==> src/rtl/unidade_busca.sv <==
// unidade_busca: instruction-fetch front end for the pipelined MIPS core.
// Owns the PC, issues in-order fetches on a req/gnt + rvalid bus, buffers
// returned words in a small prefetch queue and hands them to IF/ID with
// their PC and PC+4. A redirect flushes the queue and discards responses
// that are still outstanding.
module unidade_busca #(
  parameter int unsigned       ADDR_W   = 32,
  parameter int unsigned       DEPTH    = 4,
  parameter logic [ADDR_W-1:0] RESET_PC = '0
) (
  input  logic              clock,
  input  logic              reset_n,
  input  logic              redirect,
  input  logic [ADDR_W-1:0] redirect_pc,
  output logic              mem_req,
  output logic [ADDR_W-1:0] mem_addr,
  input  logic              mem_gnt,
  input  logic              mem_rvalid,
  input  logic [31:0]       mem_rdata,
  output logic              out_valid,
  input  logic              out_ready,
  output logic [31:0]       out_inst,
  output logic [ADDR_W-1:0] out_pc,
  output logic [ADDR_W-1:0] out_pc_mais_4
);

  localparam int unsigned PW = $clog2(DEPTH);
  localparam int unsigned CW = PW + 1;

  logic [ADDR_W-1:0] fetch_pc;
  logic [ADDR_W-1:0] q_pc   [DEPTH];
  logic [31:0]       q_inst [DEPTH];
  logic [ADDR_W-1:0] tag    [DEPTH];
  logic [PW-1:0]     q_rd, q_wr, t_rd, t_wr;
  logic [CW-1:0]     q_count, inflight, drop;
  logic [CW+1:0]     used;
  logic              issue, resp_take, resp_any, pop;

  // Credit accounting, handshake decode and output selection.
  always_comb begin
    used      = {2'b00, q_count} + {2'b00, inflight} + {2'b00, drop};
    mem_req   = reset_n && !redirect && (used < (CW+2)'(DEPTH));
    mem_addr  = fetch_pc;
    issue     = mem_req && mem_gnt;
    resp_any  = mem_rvalid && (inflight != '0 || drop != '0);
    resp_take = mem_rvalid && !redirect && (drop == '0) && (inflight != '0);
    out_valid = (q_count != '0);
    pop       = out_valid && out_ready && !redirect;
    out_inst      = out_valid ? q_inst[q_rd] : '0;
    out_pc        = out_valid ? q_pc[q_rd] : '0;
    out_pc_mais_4 = out_valid ? q_pc[q_rd] + ADDR_W'(4) : '0;
  end

  // Control state: PC, queue/tag pointers and outstanding-response counters.
  always_ff @(posedge clock) begin
    if (!reset_n) begin
      fetch_pc <= RESET_PC;
      q_rd     <= '0;
      q_wr     <= '0;
      q_count  <= '0;
      t_rd     <= '0;
      t_wr     <= '0;
      inflight <= '0;
      drop     <= '0;
    end else if (redirect) begin
      // Everything still outstanding becomes stale; a response landing now
      // is one of those stale ones and is consumed here.
      fetch_pc <= redirect_pc & ~ADDR_W'(3);
      q_rd     <= '0;
      q_wr     <= '0;
      q_count  <= '0;
      t_rd     <= '0;
      t_wr     <= '0;
      inflight <= '0;
      drop     <= drop + inflight - CW'(resp_any);
    end else begin
      if (issue) begin
        fetch_pc <= fetch_pc + ADDR_W'(4);
        t_wr     <= t_wr + PW'(1);
      end
      if (resp_take) begin
        t_rd <= t_rd + PW'(1);
        q_wr <= q_wr + PW'(1);
      end
      if (pop) q_rd <= q_rd + PW'(1);
      q_count  <= q_count + CW'(resp_take) - CW'(pop);
      inflight <= inflight + CW'(issue) - CW'(resp_take);
      if (mem_rvalid && drop != '0) drop <= drop - CW'(1);
    end
  end

  // Tag FIFO and prefetch queue storage; contents are don't-care when empty.
  always_ff @(posedge clock) begin
    if (issue) tag[t_wr] <= fetch_pc;
    if (resp_take) begin
      q_pc[q_wr]   <= tag[t_rd];
      q_inst[q_wr] <= mem_rdata;
    end
  end

  // A response with nothing outstanding is a memory-side protocol violation.
  always_ff @(posedge clock) begin
    if (reset_n) assert (!(mem_rvalid && inflight == '0 && drop == '0));
  end

endmodule

==> config.mk <==
export PLATFORM = ihp-sg13g2
export DESIGN_NAME = unidade_busca
export DESIGN_NICKNAME = d
export VERILOG_FILES = /design/src/rtl/unidade_busca.sv
export SDC_FILE = /design/constraint.sdc
export NUM_CORES = 1
export LEC_CHECK = 0
export BUFFER_PORTS_ARGS = -buffer_cell sg13g2_buf_2
export CAP_MARGIN = 0
export CORE_MARGIN = 18
export CORE_UTILIZATION = 53
export CTS_CLUSTER_DIAMETER = 30
export DETAILED_ROUTE_END_ITERATION = 10
export HOLD_SLACK_MARGIN = 0.03
export PLACE_DENSITY = 0.78
export SLEW_MARGIN = 20
export SYNTH_ARGS = -nofsm -noshare
export SYNTH_HDL_FRONTEND = slang
export SYNTH_SLANG_ARGS = --single-unit
==> constraint.sdc <==
create_clock -name clock -period 1.55 [get_ports clock]
set_input_delay 0.0775 -clock clock [delete_from_list [all_inputs] [get_ports clock]]
set_output_delay 0.0775 -clock clock [all_outputs]
set_load 0.02 [all_outputs]
==> results.yml, run 1 <==
clocking:
  cts_tree: "done"
  cts_made_buffers: 164
  clk_latency_ps: 490
  htree_levels: 5
  clockRootBuffer: "buf_8"
  clkSlewWorstSetupHoldPaths_ps: 20
  cts_sinks: 419
  max-clock-path-buffers: 4
cells_and_area:
  drive_gt1_frac: 0.249
  antenna_cells: 0
  area_growth_pct: 45.5
  design_area_sq_um: 53800
  layout.nets: 2568
timing:
  fin_crit_sh: 1.47
  tns_ps: -19200
  finalMaxSlewViolations: 0
  max_slew.worst_pin.slew_ps: 351
  fmax_mhz: 438
  layout_setup_ws_ps: -733
  finClkSkew_ps: 15.9
  grt_setup_unrepaired: "yes"
  hold_violations: 0
  setup_viol: 64
  max_slew_margin: 0.860
  drv_fanout: 1
  period_needed_ps: 2280
synthesis:
  postSynthAreaPerCell_sq_um: 24.4
  synth.top_cells.by_area: "dfrbpq_1 (56%), mux2_1 (19%), mux4_1 (9.5%)"
  synth-seq-cells: 419
  synth.distinct_cells: 35
  syn_inst: 1516
  yosys_warnings: 1
  yosys.area.top_type: "dfrbpq_1"
  ys_seq_area_frac: 0.556
  synth_area_sq_um: 36900
  synth_top_area_frac: 0.556
placed_design:
  place.gp.congestion: 0.517
  io_buffers: 191
  dp_hpwl_um: 51500
  pre_cts_slack_ps: -221
  dpl_cell_area_sq_um: 42600
pwr:
  power_frac_clock: 0.553
  combPwrFrac: 0.045
  p_per_area_nw_per_um2: 720
  switching_power_w: 0.00658
  swShare: 0.170
  p_total_w: 0.0387
  pwr-share-seq: 0.402
  ir_drop_v: 0.0197
  intPower_w: 0.0321
  power_leakage_nw: 1550
status:
  violations: "max-fanout violations, negative setup slack"
  status: "finished with violations"
floorplanning:
  die_w_um: 300
  io_pins: 200
  rows: 69
  core_area_sq_um: 68700
  die-height_um: 300
  dieArea_sq_um: 90000
  start_util: 0.538
  n_tap_cell: 0
detailed_routing:
  drt-metal2-wl_um: 47600
  routed_wl_um: 85000
  via_per_inst: 5.91
  ant_nets: 0
  drt_first_pass_iters: 7
  highest-signal-layer: "Metal4"
  wl_per_cell_um: 32.9
  wl_metal3_um: 33900
  num_vias: 15300
  drc: 0
  dr_wl_metal4_um: 3480
  drtIter0Drc: 935
global_routing:
  grt_max_degree: 17
  grt_pass1_vias: 15700
  antenna_found_initial: 0
  overflow: 0
  grt_pass1_wl_um: 121000
  grt.total_usage: 0.114
critical_path:
  worst-path-max-fanout: 8
  reg2reg_depth: 9
  endpoint_kind: "output pin"
  r2r-start: "q_count[1]"
  cp-start-kind: "flop"
  ff2ff_setup_slack_ps: 0
  r2r_end: "mem_addr[29]"
  required_ps: 1470
  cp.arrival_ps: 2210
  worstSetupPathType: "flop to output pin"
flow_run:
  drv_cap: 0
worst_hold_path:
  min-delay-start: "redirect_pc[24]"
  hold_end: "mem_addr[24]"
  whs_path_depth: 4
  hold_class: "input pin to flop"
[state kept, by name (all words and copies together) (netlist names), named ones only]
register and cells:
q_inst 128, q_pc 120, tag 120, mem_addr 30, drop 3, inflight 3, q_count 3, q_rd 2
q_wr 2, t_rd 2, t_wr 2
[worst max-delay path, cell delays in order, from the launching register on]
cell	delay, ps
dfrbpq_1	170
buf_8	100
buf_1	110
buf_16	100
mux4_1	220
nand3_1	120
buf_4	110
nor3_2	140
buf_2	140
nand4_1	130
xor2_1	140
nor2_1	100
buf_2	130
[worst max path at each step]
stage / startpoint / to / slack, ps / cells after the start
4_1_cts: flop / out_pc_mais_4[27] / -620 / 12
2_1_floorplan: mem_addr[16] / mem_addr[29] / -10 / 10
3_3_place_gp: drop[2] / q_pc[3][9] / -170 / 7
5_1_grt: flop / out_pc_mais_4[27] / -870 / 12
3_5_place_dp: flop / out_pc_mais_4[27] / -220 / 12
6_report: flop / out_pc_mais_4[27] / -730 / 12
[what timing repair did]
| action | in CTS | in global routing |
|---|---|---|
| cloned | 0 | 0 |
| endpoints found under the hold margin | 170 | 0 |
| gates resized for setup | 116 | 116 |
| hold buffers | 76 | 0 |
| setup endpoints to repair | 230 | 360 |
| setup buffers | 21 | 25 |
| pin swaps | 24 | 27 |
[through the flow]
stage | hold WS, ps | std cells | util
2_1_floorplan | 184 | 1939 | -
3_3_place_gp | 260 | 2216 | 0.620
3_5_place_dp | 260 | 2216 | 0.620
4_1_cts | 124 | 2559 | 0.767
5_1_grt | 142 | 2581 | 0.782
6_report | 165 | 2581 | 0.782
[Yosys cell counts]
master and number:
dfrbpq_1 419, mux2_1 380, mux4_1 92, buf_1 82, and2_1 71, buf_2 61
nor2_1 60, a21oi_1 44, nand2_1 43, o21ai_1 31, nor3_1 25, inv_1 23
xnor2_1 23, xor2_1 23, nand3_1 19, nand4_1 15, nor2b_1 15, buf_4 14
a22oi_1 11, or2_1 9, a21o_1 8, nor4_1 8, nand2b_1 7, buf_8 6
and3_1 4, and4_1 4, buf_16 4, nand3b_1 4, nor3_2 3, nor4_2 3
nand2_2 1, or3_1 1, or4_1 1, tiehi 1, tielo 1
[layout make-up]
| type | instances | area [sq um] |
|---|---|---|
| clock buffer | 193 | 7690 |
| clock inverter | 56 | 374 |
| fill | 2193 | 15000 |
| inverter | 23 | 129 |
| multi-input combinational | 905 | 14800 |
| sequential | 419 | 20500 |
| tie | 425 | 3080 |
| timing repair buffer | 560 | 7140 |
[logic make-up (layout without fill, tap and decap cells)]
family / after synthesis / in the layout / synth area share
mux: 472 / 472 / 0.282
flops: 419 / 419 / 0.556
simple gates: 293 / 293 / 0.0713
buf+inv: 190 / 832 / 0.0487
compound gates: 94 / 94 / 0.0244
xor+xnor: 46 / 46 / 0.0181
other cells: 2 / 425 / 0.000393
[cell usage in the layout (no fill, tap or decap), types with 4 or more instances in the layout]
cell and n:
buf_4 26, nor2_2 11, inv_4 4, a21o_1 8, xnor2_1 23, nand3b_1 4, buf_2 243, dfrbpq_2 12
or2_1 8, buf_1 126, nor2_1 49, mux2_1 380, tielo 6, nor4_1 5, nand3_1 19, buf_8 124
nand2_1 35, and3_1 4, buf_16 158, and4_1 4, inv_2 28, nor3_1 20, dlygate4sd3_1 76, tiehi 419
inv_1 47, xor2_1 23, o21ai_1 31, and2_2 7, nor3_2 8, mux4_1 92, and2_1 64, nor2b_1 14
nand2b_1 7, nor4_2 6, nand2_2 9, nand4_1 15, a21oi_2 5, dfrbpq_1 407, a21oi_1 39, a22oi_1 11
[power groups by stage]
| stage | clock network [W] | logic, W | registers [W] |
|---|---|---|---|
| CTS | 0.0213 | 0.00160 | 0.0155 |
| finish | 0.0214 | 0.00174 | 0.0156 |
| global placement | 0 | 0.00138 | 0.0156 |
| detailed placement | 0 | 0.00142 | 0.0156 |
| floorplan | 0 | 0.00104 | 0.0156 |
| global route | 0.0220 | 0.00188 | 0.0156 |
[routing by layer]
metal,vias up,global-route usage
Metal1,7473,-
Metal5,-,0
Metal2,7303,0.294
Metal3,489,0.172
Metal4,0,0.00295
(Power assumes the default switching activity.)
==> run 2: changes to the inputs <==
--- a/config.mk
+++ b/config.mk
@@ -13,6 +13,7 @@
 export DETAILED_ROUTE_END_ITERATION = 10
 export HOLD_SLACK_MARGIN = 0.03
 export PLACE_DENSITY = 0.78
+export SKIP_LAST_GASP = 1
 export SLEW_MARGIN = 20
 export SYNTH_ARGS = -nofsm -noshare
 export SYNTH_HDL_FRONTEND = slang
==> run 2 against run 1 <==
Compared with the run above: the flow still finishes with violations (max-fanout violations, negative setup slack); utilization decreased by 0.53 points; final area decreased by 0.67%; clock power about the same; clock skew decreased by 2.3 ps; critical path type unchanged.
==> results.yml, run 2 (synthesis results as in run 1) <==
cells_and_area:
  area_growth_pct: 44.5
  drive_gt1_frac: 0.232
  final_common_cell: "tiehi"
  layout.nets: 2570
  largest_reg_flops: 128
  layout_common_cells: "tiehi (419), dfrbpq_1 (410), mux2_1 (380), buf_2 (243), buf_16 (159)"
  antenna_cells: 0
  finalNonFillerCells: 2583
  reg.largest.list: "q_inst (128), q_pc (120), tag (120)"
  top_register: "q_inst"
clocking:
  clkSlewWorstSetupHoldPaths_ps: 20
  cts_sinks: 419
  cts_tree: "done"
  clockRootBuffer: "buf_8"
  cts_made_buffers: 164
  htree_levels: 5
  max-clock-path-buffers: 4
  clk_latency_ps: 490
timing:
  drv_fanout: 1
  grt_setup_unrepaired: "yes"
  fmax_mhz: 440
  finalMaxSlewViolations: 0
  setup_viol: 79
  period_needed_ps: 2270
  max_slew.worst_pin.slew_ps: 355
  fin_crit_sh: 1.47
  layout_setup_ws_ps: -723
  hold_violations: 0
  finClkSkew_ps: 13.6
  max_slew_margin: 0.858
pwr:
  p_total_w: 0.0386
  switching_power_w: 0.00647
  pwr-share-seq: 0.403
  p_per_area_nw_per_um2: 723
  power_frac_clock: 0.553
  combPwrFrac: 0.044
  intPower_w: 0.0321
  power_leakage_nw: 1550
  swShare: 0.168
  ir_drop_v: 0.0162
global_routing:
  antenna_found_initial: 0
  grt_max_degree: 17
  grt_pass1_vias: 15700
  grt_pass1_wl_um: 120000
  overflow: 0
  grt.total_usage: 0.114
placed_design:
  dp_cells: 2216
  dp_hpwl_um: 51500
  place.gp.congestion: 0.517
  io_buffers: 191
  pre_cts_slack_ps: -221
critical_path:
  crit_cells: 12
  r2r-start: "mem_addr[2]"
  worstSetupPathType: "flop to output pin"
  cp.arrival_ps: 2200
  cpMostUsedCell: "buf_2"
  endpoint_kind: "output pin"
  cpMaxStageDelayCell: "mux4_1"
  reg2reg_depth: 9
  slowest_delay_ps: 220
  path_cells: "buf_8 -> buf_2 -> buf_16 -> mux4_1 -> nand3_1 -> buf_4 -> nor3_2 -> buf_2 -> nand4_1 -> xor2_1 -> nor2_1 -> buf_2"
  worst-path-max-fanout: 8
  required_ps: 1470
  cp-start-kind: "flop"
  crit_buf_inv: 6
  path_delay_family: "buffers and inverters"
flow_run:
  drv_cap: 0
floorplanning:
  rows: 69
  die_w_um: 300
  die-height_um: 300
  dieArea_sq_um: 90000
  start_util: 0.538
  n_tap_cell: 0
  io_pins: 200
  core_area_sq_um: 68700
status:
  status: "finished with violations"
  violations: "max-fanout violations, negative setup slack"
detailed_routing:
  drt_first_pass_iters: 4
  ant_nets: 0
  dr_wl_metal4_um: 2810
  drtIter0Drc: 885
  wl_per_cell_um: 31.4
  routed_wl_um: 81100
  drc: 0
  num_vias: 14900
  via_per_inst: 5.79
  wl_metal3_um: 33600
  drt-metal2-wl_um: 44700
worst_hold_path:
  whs_path_depth: 4
  min-delay-start: "redirect_pc[24]"
  hold_class: "input pin to flop"
[run 2: cell types whose count changed in the layout (fill, tap and decap cells not counted), sizes merged]
cell  previous run  this run
buf            677       679
[run 2: path summary, 6_finish.rpt]
check                      end  slack (ps)
max          out_pc_mais_4[27]        -720
min               mem_addr[24]         170
max reg2reg       mem_addr[29]         -10
min reg2reg       q_inst[3][7]         310
[run 2: tightest hold or removal path, delay by kind of cell]
family / cells / cell delay (ps)
buf+inv: 2 / 440
compound gates: 1 / 50
simple gates: 1 / 40
[run 2: area by class of cell]
class	count	area, sq um
multi-input cells	905	14700
inverters	23	125
repair buffers	562	6870
flip-flops and latches	419	20500
clock buffers	193	7690
clock inverters	56	374
fillers	2247	15300
tie cells	425	3080
[run 2: per-stage QoR]
step | TNS, ps | util | hold WS [ps] | instance area, sq um
finish | -19990 | 0.777 | 171 | 53400
global route | -34560 | 0.777 | 142 | 53400
CTS | -24160 | 0.766 | 124 | 52700
detailed placement | -11120 | 0.620 | 260 | 42600
global placement | -9830 | 0.620 | 260 | 42600
floorplan | -11.7 | - | 184 | 40100
[run 2: power groups by stage]
stage	clock network (W)	logic (W)	registers (W)
global placement	0	0.00138	0.0156
global route	0.0220	0.00183	0.0156
finish	0.0214	0.00169	0.0155
CTS	0.0213	0.00160	0.0155
detailed placement	0	0.00142	0.0156
floorplan	0	0.00104	0.0156
[run 2: layer usage]
metal / track usage / part of all wire
Metal3: 0.173 / 0.41
Metal5: 0 / 0.00014
Metal4: 0.00299 / 0.035
Metal2: 0.293 / 0.55
[run 2: repair_timing]
action | in CTS | in global routing
hold buffers | 76 | 0
gates resized for setup | 109 | 61
endpoints found under the hold margin | 170 | 0
pin swaps | 23 | 20
gates cloned | 0 | 0
setup buffers | 21 | 27
setup endpoints to repair | 230 | 367
==> run 3: changes to the inputs <==
--- a/config.mk
+++ b/config.mk
@@ -13,6 +13,7 @@
 export DETAILED_ROUTE_END_ITERATION = 10
 export HOLD_SLACK_MARGIN = 0.03
 export PLACE_DENSITY = 0.78
+export REMOVE_ABC_BUFFERS = 1
 export SKIP_LAST_GASP = 1
 export SLEW_MARGIN = 20
 export SYNTH_ARGS = -nofsm -noshare
==> run 3 against run 2 <==
Compared with the run above: hold slack got worse by 16 ps; sequential cell count unchanged; final cell count decreased by 0.54%; highest routed layer is now Metal4; first-iteration DRC count shrank 1.2%; critical endpoint is now out_pc_mais_4[24]; clock-buffer cell count fell by 6; the flow still finishes with violations (max-fanout violations, negative setup slack).
==> results.yml, run 3 (synthesis results as in run 1) <==
detailed_routing:
  wl_per_cell_um: 31.1
  wl_metal3_um: 31200
  routed_wl_um: 79800
  drtIter0Drc: 874
  via_per_inst: 5.74
  drt_first_pass_iters: 5
  dr_wl_metal4_um: 2450
  drt-metal2-wl_um: 46200
  num_vias: 14800
  highest-signal-layer: "Metal4"
  ant_nets: 0
  drc: 0
timing:
  max_slew_margin: 0.871
  period_needed_ps: 2140
  finalMaxSlewViolations: 0
  fin_hold_ws_ps: 155
  grt_setup_unrepaired: "yes"
  max_slew.worst_pin.slew_ps: 324
  drv_fanout: 1
  hold_violations: 0
  layout_setup_ws_ps: -592
  finClkSkew_ps: 14.1
  fin_crit_sh: 1.38
  fmax_mhz: 467
  setup_viol: 75
worst_hold_path:
  hold_end: "mem_addr[31]"
  min-delay-start: "redirect_pc[31]"
  hold_class: "input pin to flop"
  whs_path_depth: 4
status:
  status: "finished with violations"
  violations: "max-fanout violations, negative setup slack"
floorplanning:
  die-height_um: 300
  rows: 69
  n_tap_cell: 0
  io_pins: 200
  die_w_um: 300
  dieArea_sq_um: 90000
  core_area_sq_um: 68700
  start_util: 0.538
pwr:
  swShare: 0.166
  ir_drop_v: 0.0118
  p_per_area_nw_per_um2: 714
  intPower_w: 0.0318
  pwr-share-seq: 0.407
  power_frac_clock: 0.549
  switching_power_w: 0.00636
  p_total_w: 0.0382
  power_leakage_nw: 1530
  combPwrFrac: 0.044
clocking:
  clockRootBuffer: "buf_8"
  htree_levels: 5
  cts_made_buffers: 162
  cts_sinks: 419
  clk_latency_ps: 490
  clkSlewWorstSetupHoldPaths_ps: 20
  max-clock-path-buffers: 4
  cts_tree: "done"
critical_path:
  cpMaxStageDelayCell: "mux4_1"
  r2r-start: "q_count[1]"
  ff2ff_setup_slack_ps: 0
  required_ps: 1470
  cp-start-kind: "flop"
  slowest_delay_ps: 220
  worstSetupPathType: "flop to output pin"
  path_delay_family: "buffers and inverters"
  crit_buf_inv: 5
  reg2reg_depth: 12
  r2r_end: "tag[1][17]"
  cp.arrival_ps: 2060
  path_cells: "buf_8 -> mux4_1 -> nand4_1 -> buf_4 -> nor4_2 -> buf_4 -> nand3_1 -> buf_2 -> o21ai_1 -> a21oi_1 -> buf_2"
  endpoint_kind: "output pin"
  worst-path-max-fanout: 8
placed_design:
  io_buffers: 191
  place.gp.congestion: 0.508
  dp_cells: 2211
  dpl_cell_area_sq_um: 42500
  dp_hpwl_um: 51500
cells_and_area:
  design_area_sq_um: 53500
  top_register: "q_inst"
  largest_reg_flops: 128
  antenna_cells: 0
  post-route-util: 0.778
  layout.nets: 2558
  drive_gt1_frac: 0.237
  finalNonFillerCells: 2569
  area_growth_pct: 44.8
  final_common_cell: "tiehi"
  layout_common_cells: "tiehi (419), dfrbpq_1 (415), mux2_1 (380), buf_2 (226), buf_16 (162)"
  reg.largest.list: "q_inst (128), q_pc (120), tag (120)"
global_routing:
  antenna_found_initial: 0
  grt_max_degree: 17
  grt_pass1_wl_um: 116000
  grt.total_usage: 0.110
  grt_pass1_vias: 15400
  overflow: 0
flow_run:
  drv_cap: 0
run 3: cell count changes in the layout (fill, tap and decap cells not counted), moves of 4 or more:
cell and delta:
and2_1 -8, and2_2 +8, buf_2 -17, dfrbpq_1 +5
dfrbpq_2 -5, dlygate4sd3_1 -4, nor2_1 -9, nor2_2 +9
nor3_1 -4, nor3_2 +4, nor4_1 -4, nor4_2 +4
run 3: power by group through the flow:
stage | Sequential, W | Combinational, W | Clock (W)
after floorplan | 0.0156 | 0.000937 | 0
after global placement | 0.0156 | 0.00137 | 0
after detailed placement | 0.0156 | 0.00141 | 0
after CTS | 0.0155 | 0.00158 | 0.0209
after global routing | 0.0156 | 0.00183 | 0.0216
final | 0.0155 | 0.00168 | 0.0210
run 3: cell type report:
cell class / count / area, sq um
clock buffers: 187 / 7550
tie cells: 425 / 3080
flip-flops and latches: 419 / 20500
fillers: 2301 / 15200
clock inverters: 58 / 368
repair buffers: 552 / 6990
multi-input cells: 905 / 14800
inverters: 23 / 143
run 3: worst max path at each step:
stage | endpoint | cells after the start
2_1_floorplan | q_inst[0][0] | 4
3_3_place_gp | out_inst[0] | 7
3_5_place_dp | out_pc_mais_4[26] | 11
4_1_cts | out_pc_mais_4[26] | 11
5_1_grt | out_pc_mais_4[24] | 11
6_report | out_pc_mais_4[24] | 11
run 3: routing by layer:
layer	vias up	global-route usage
Metal5	-	0
Metal4	0	0.000998
Metal3	361	0.158
Metal2	6942	0.293
Metal1	7455	-
run 3: metrics by stage:
step | TNS, ps | setup slack (ps)
CTS | -20160 | -598
floorplan | -739440 | -2500
finish | -18140 | -592
global placement | -757 | -56.1
detailed placement | -1790 | -132
global route | -31740 | -752
run 3: timing repair:
item / CTS / global route
pin swaps: 33 / 29
endpoints found under the hold margin: 168 / 0
endpoints found under the setup margin: 96 / 298
setup buffers: 16 / 31
gates resized for setup: 115 / 93
hold buffers: 72 / 0
run 3: worst min-delay path, delay by kind of cell:
kind / cells / cell delay [ps]
buf+inv: 2 / 430
simple gates: 1 / 30
compound gates: 1 / 50
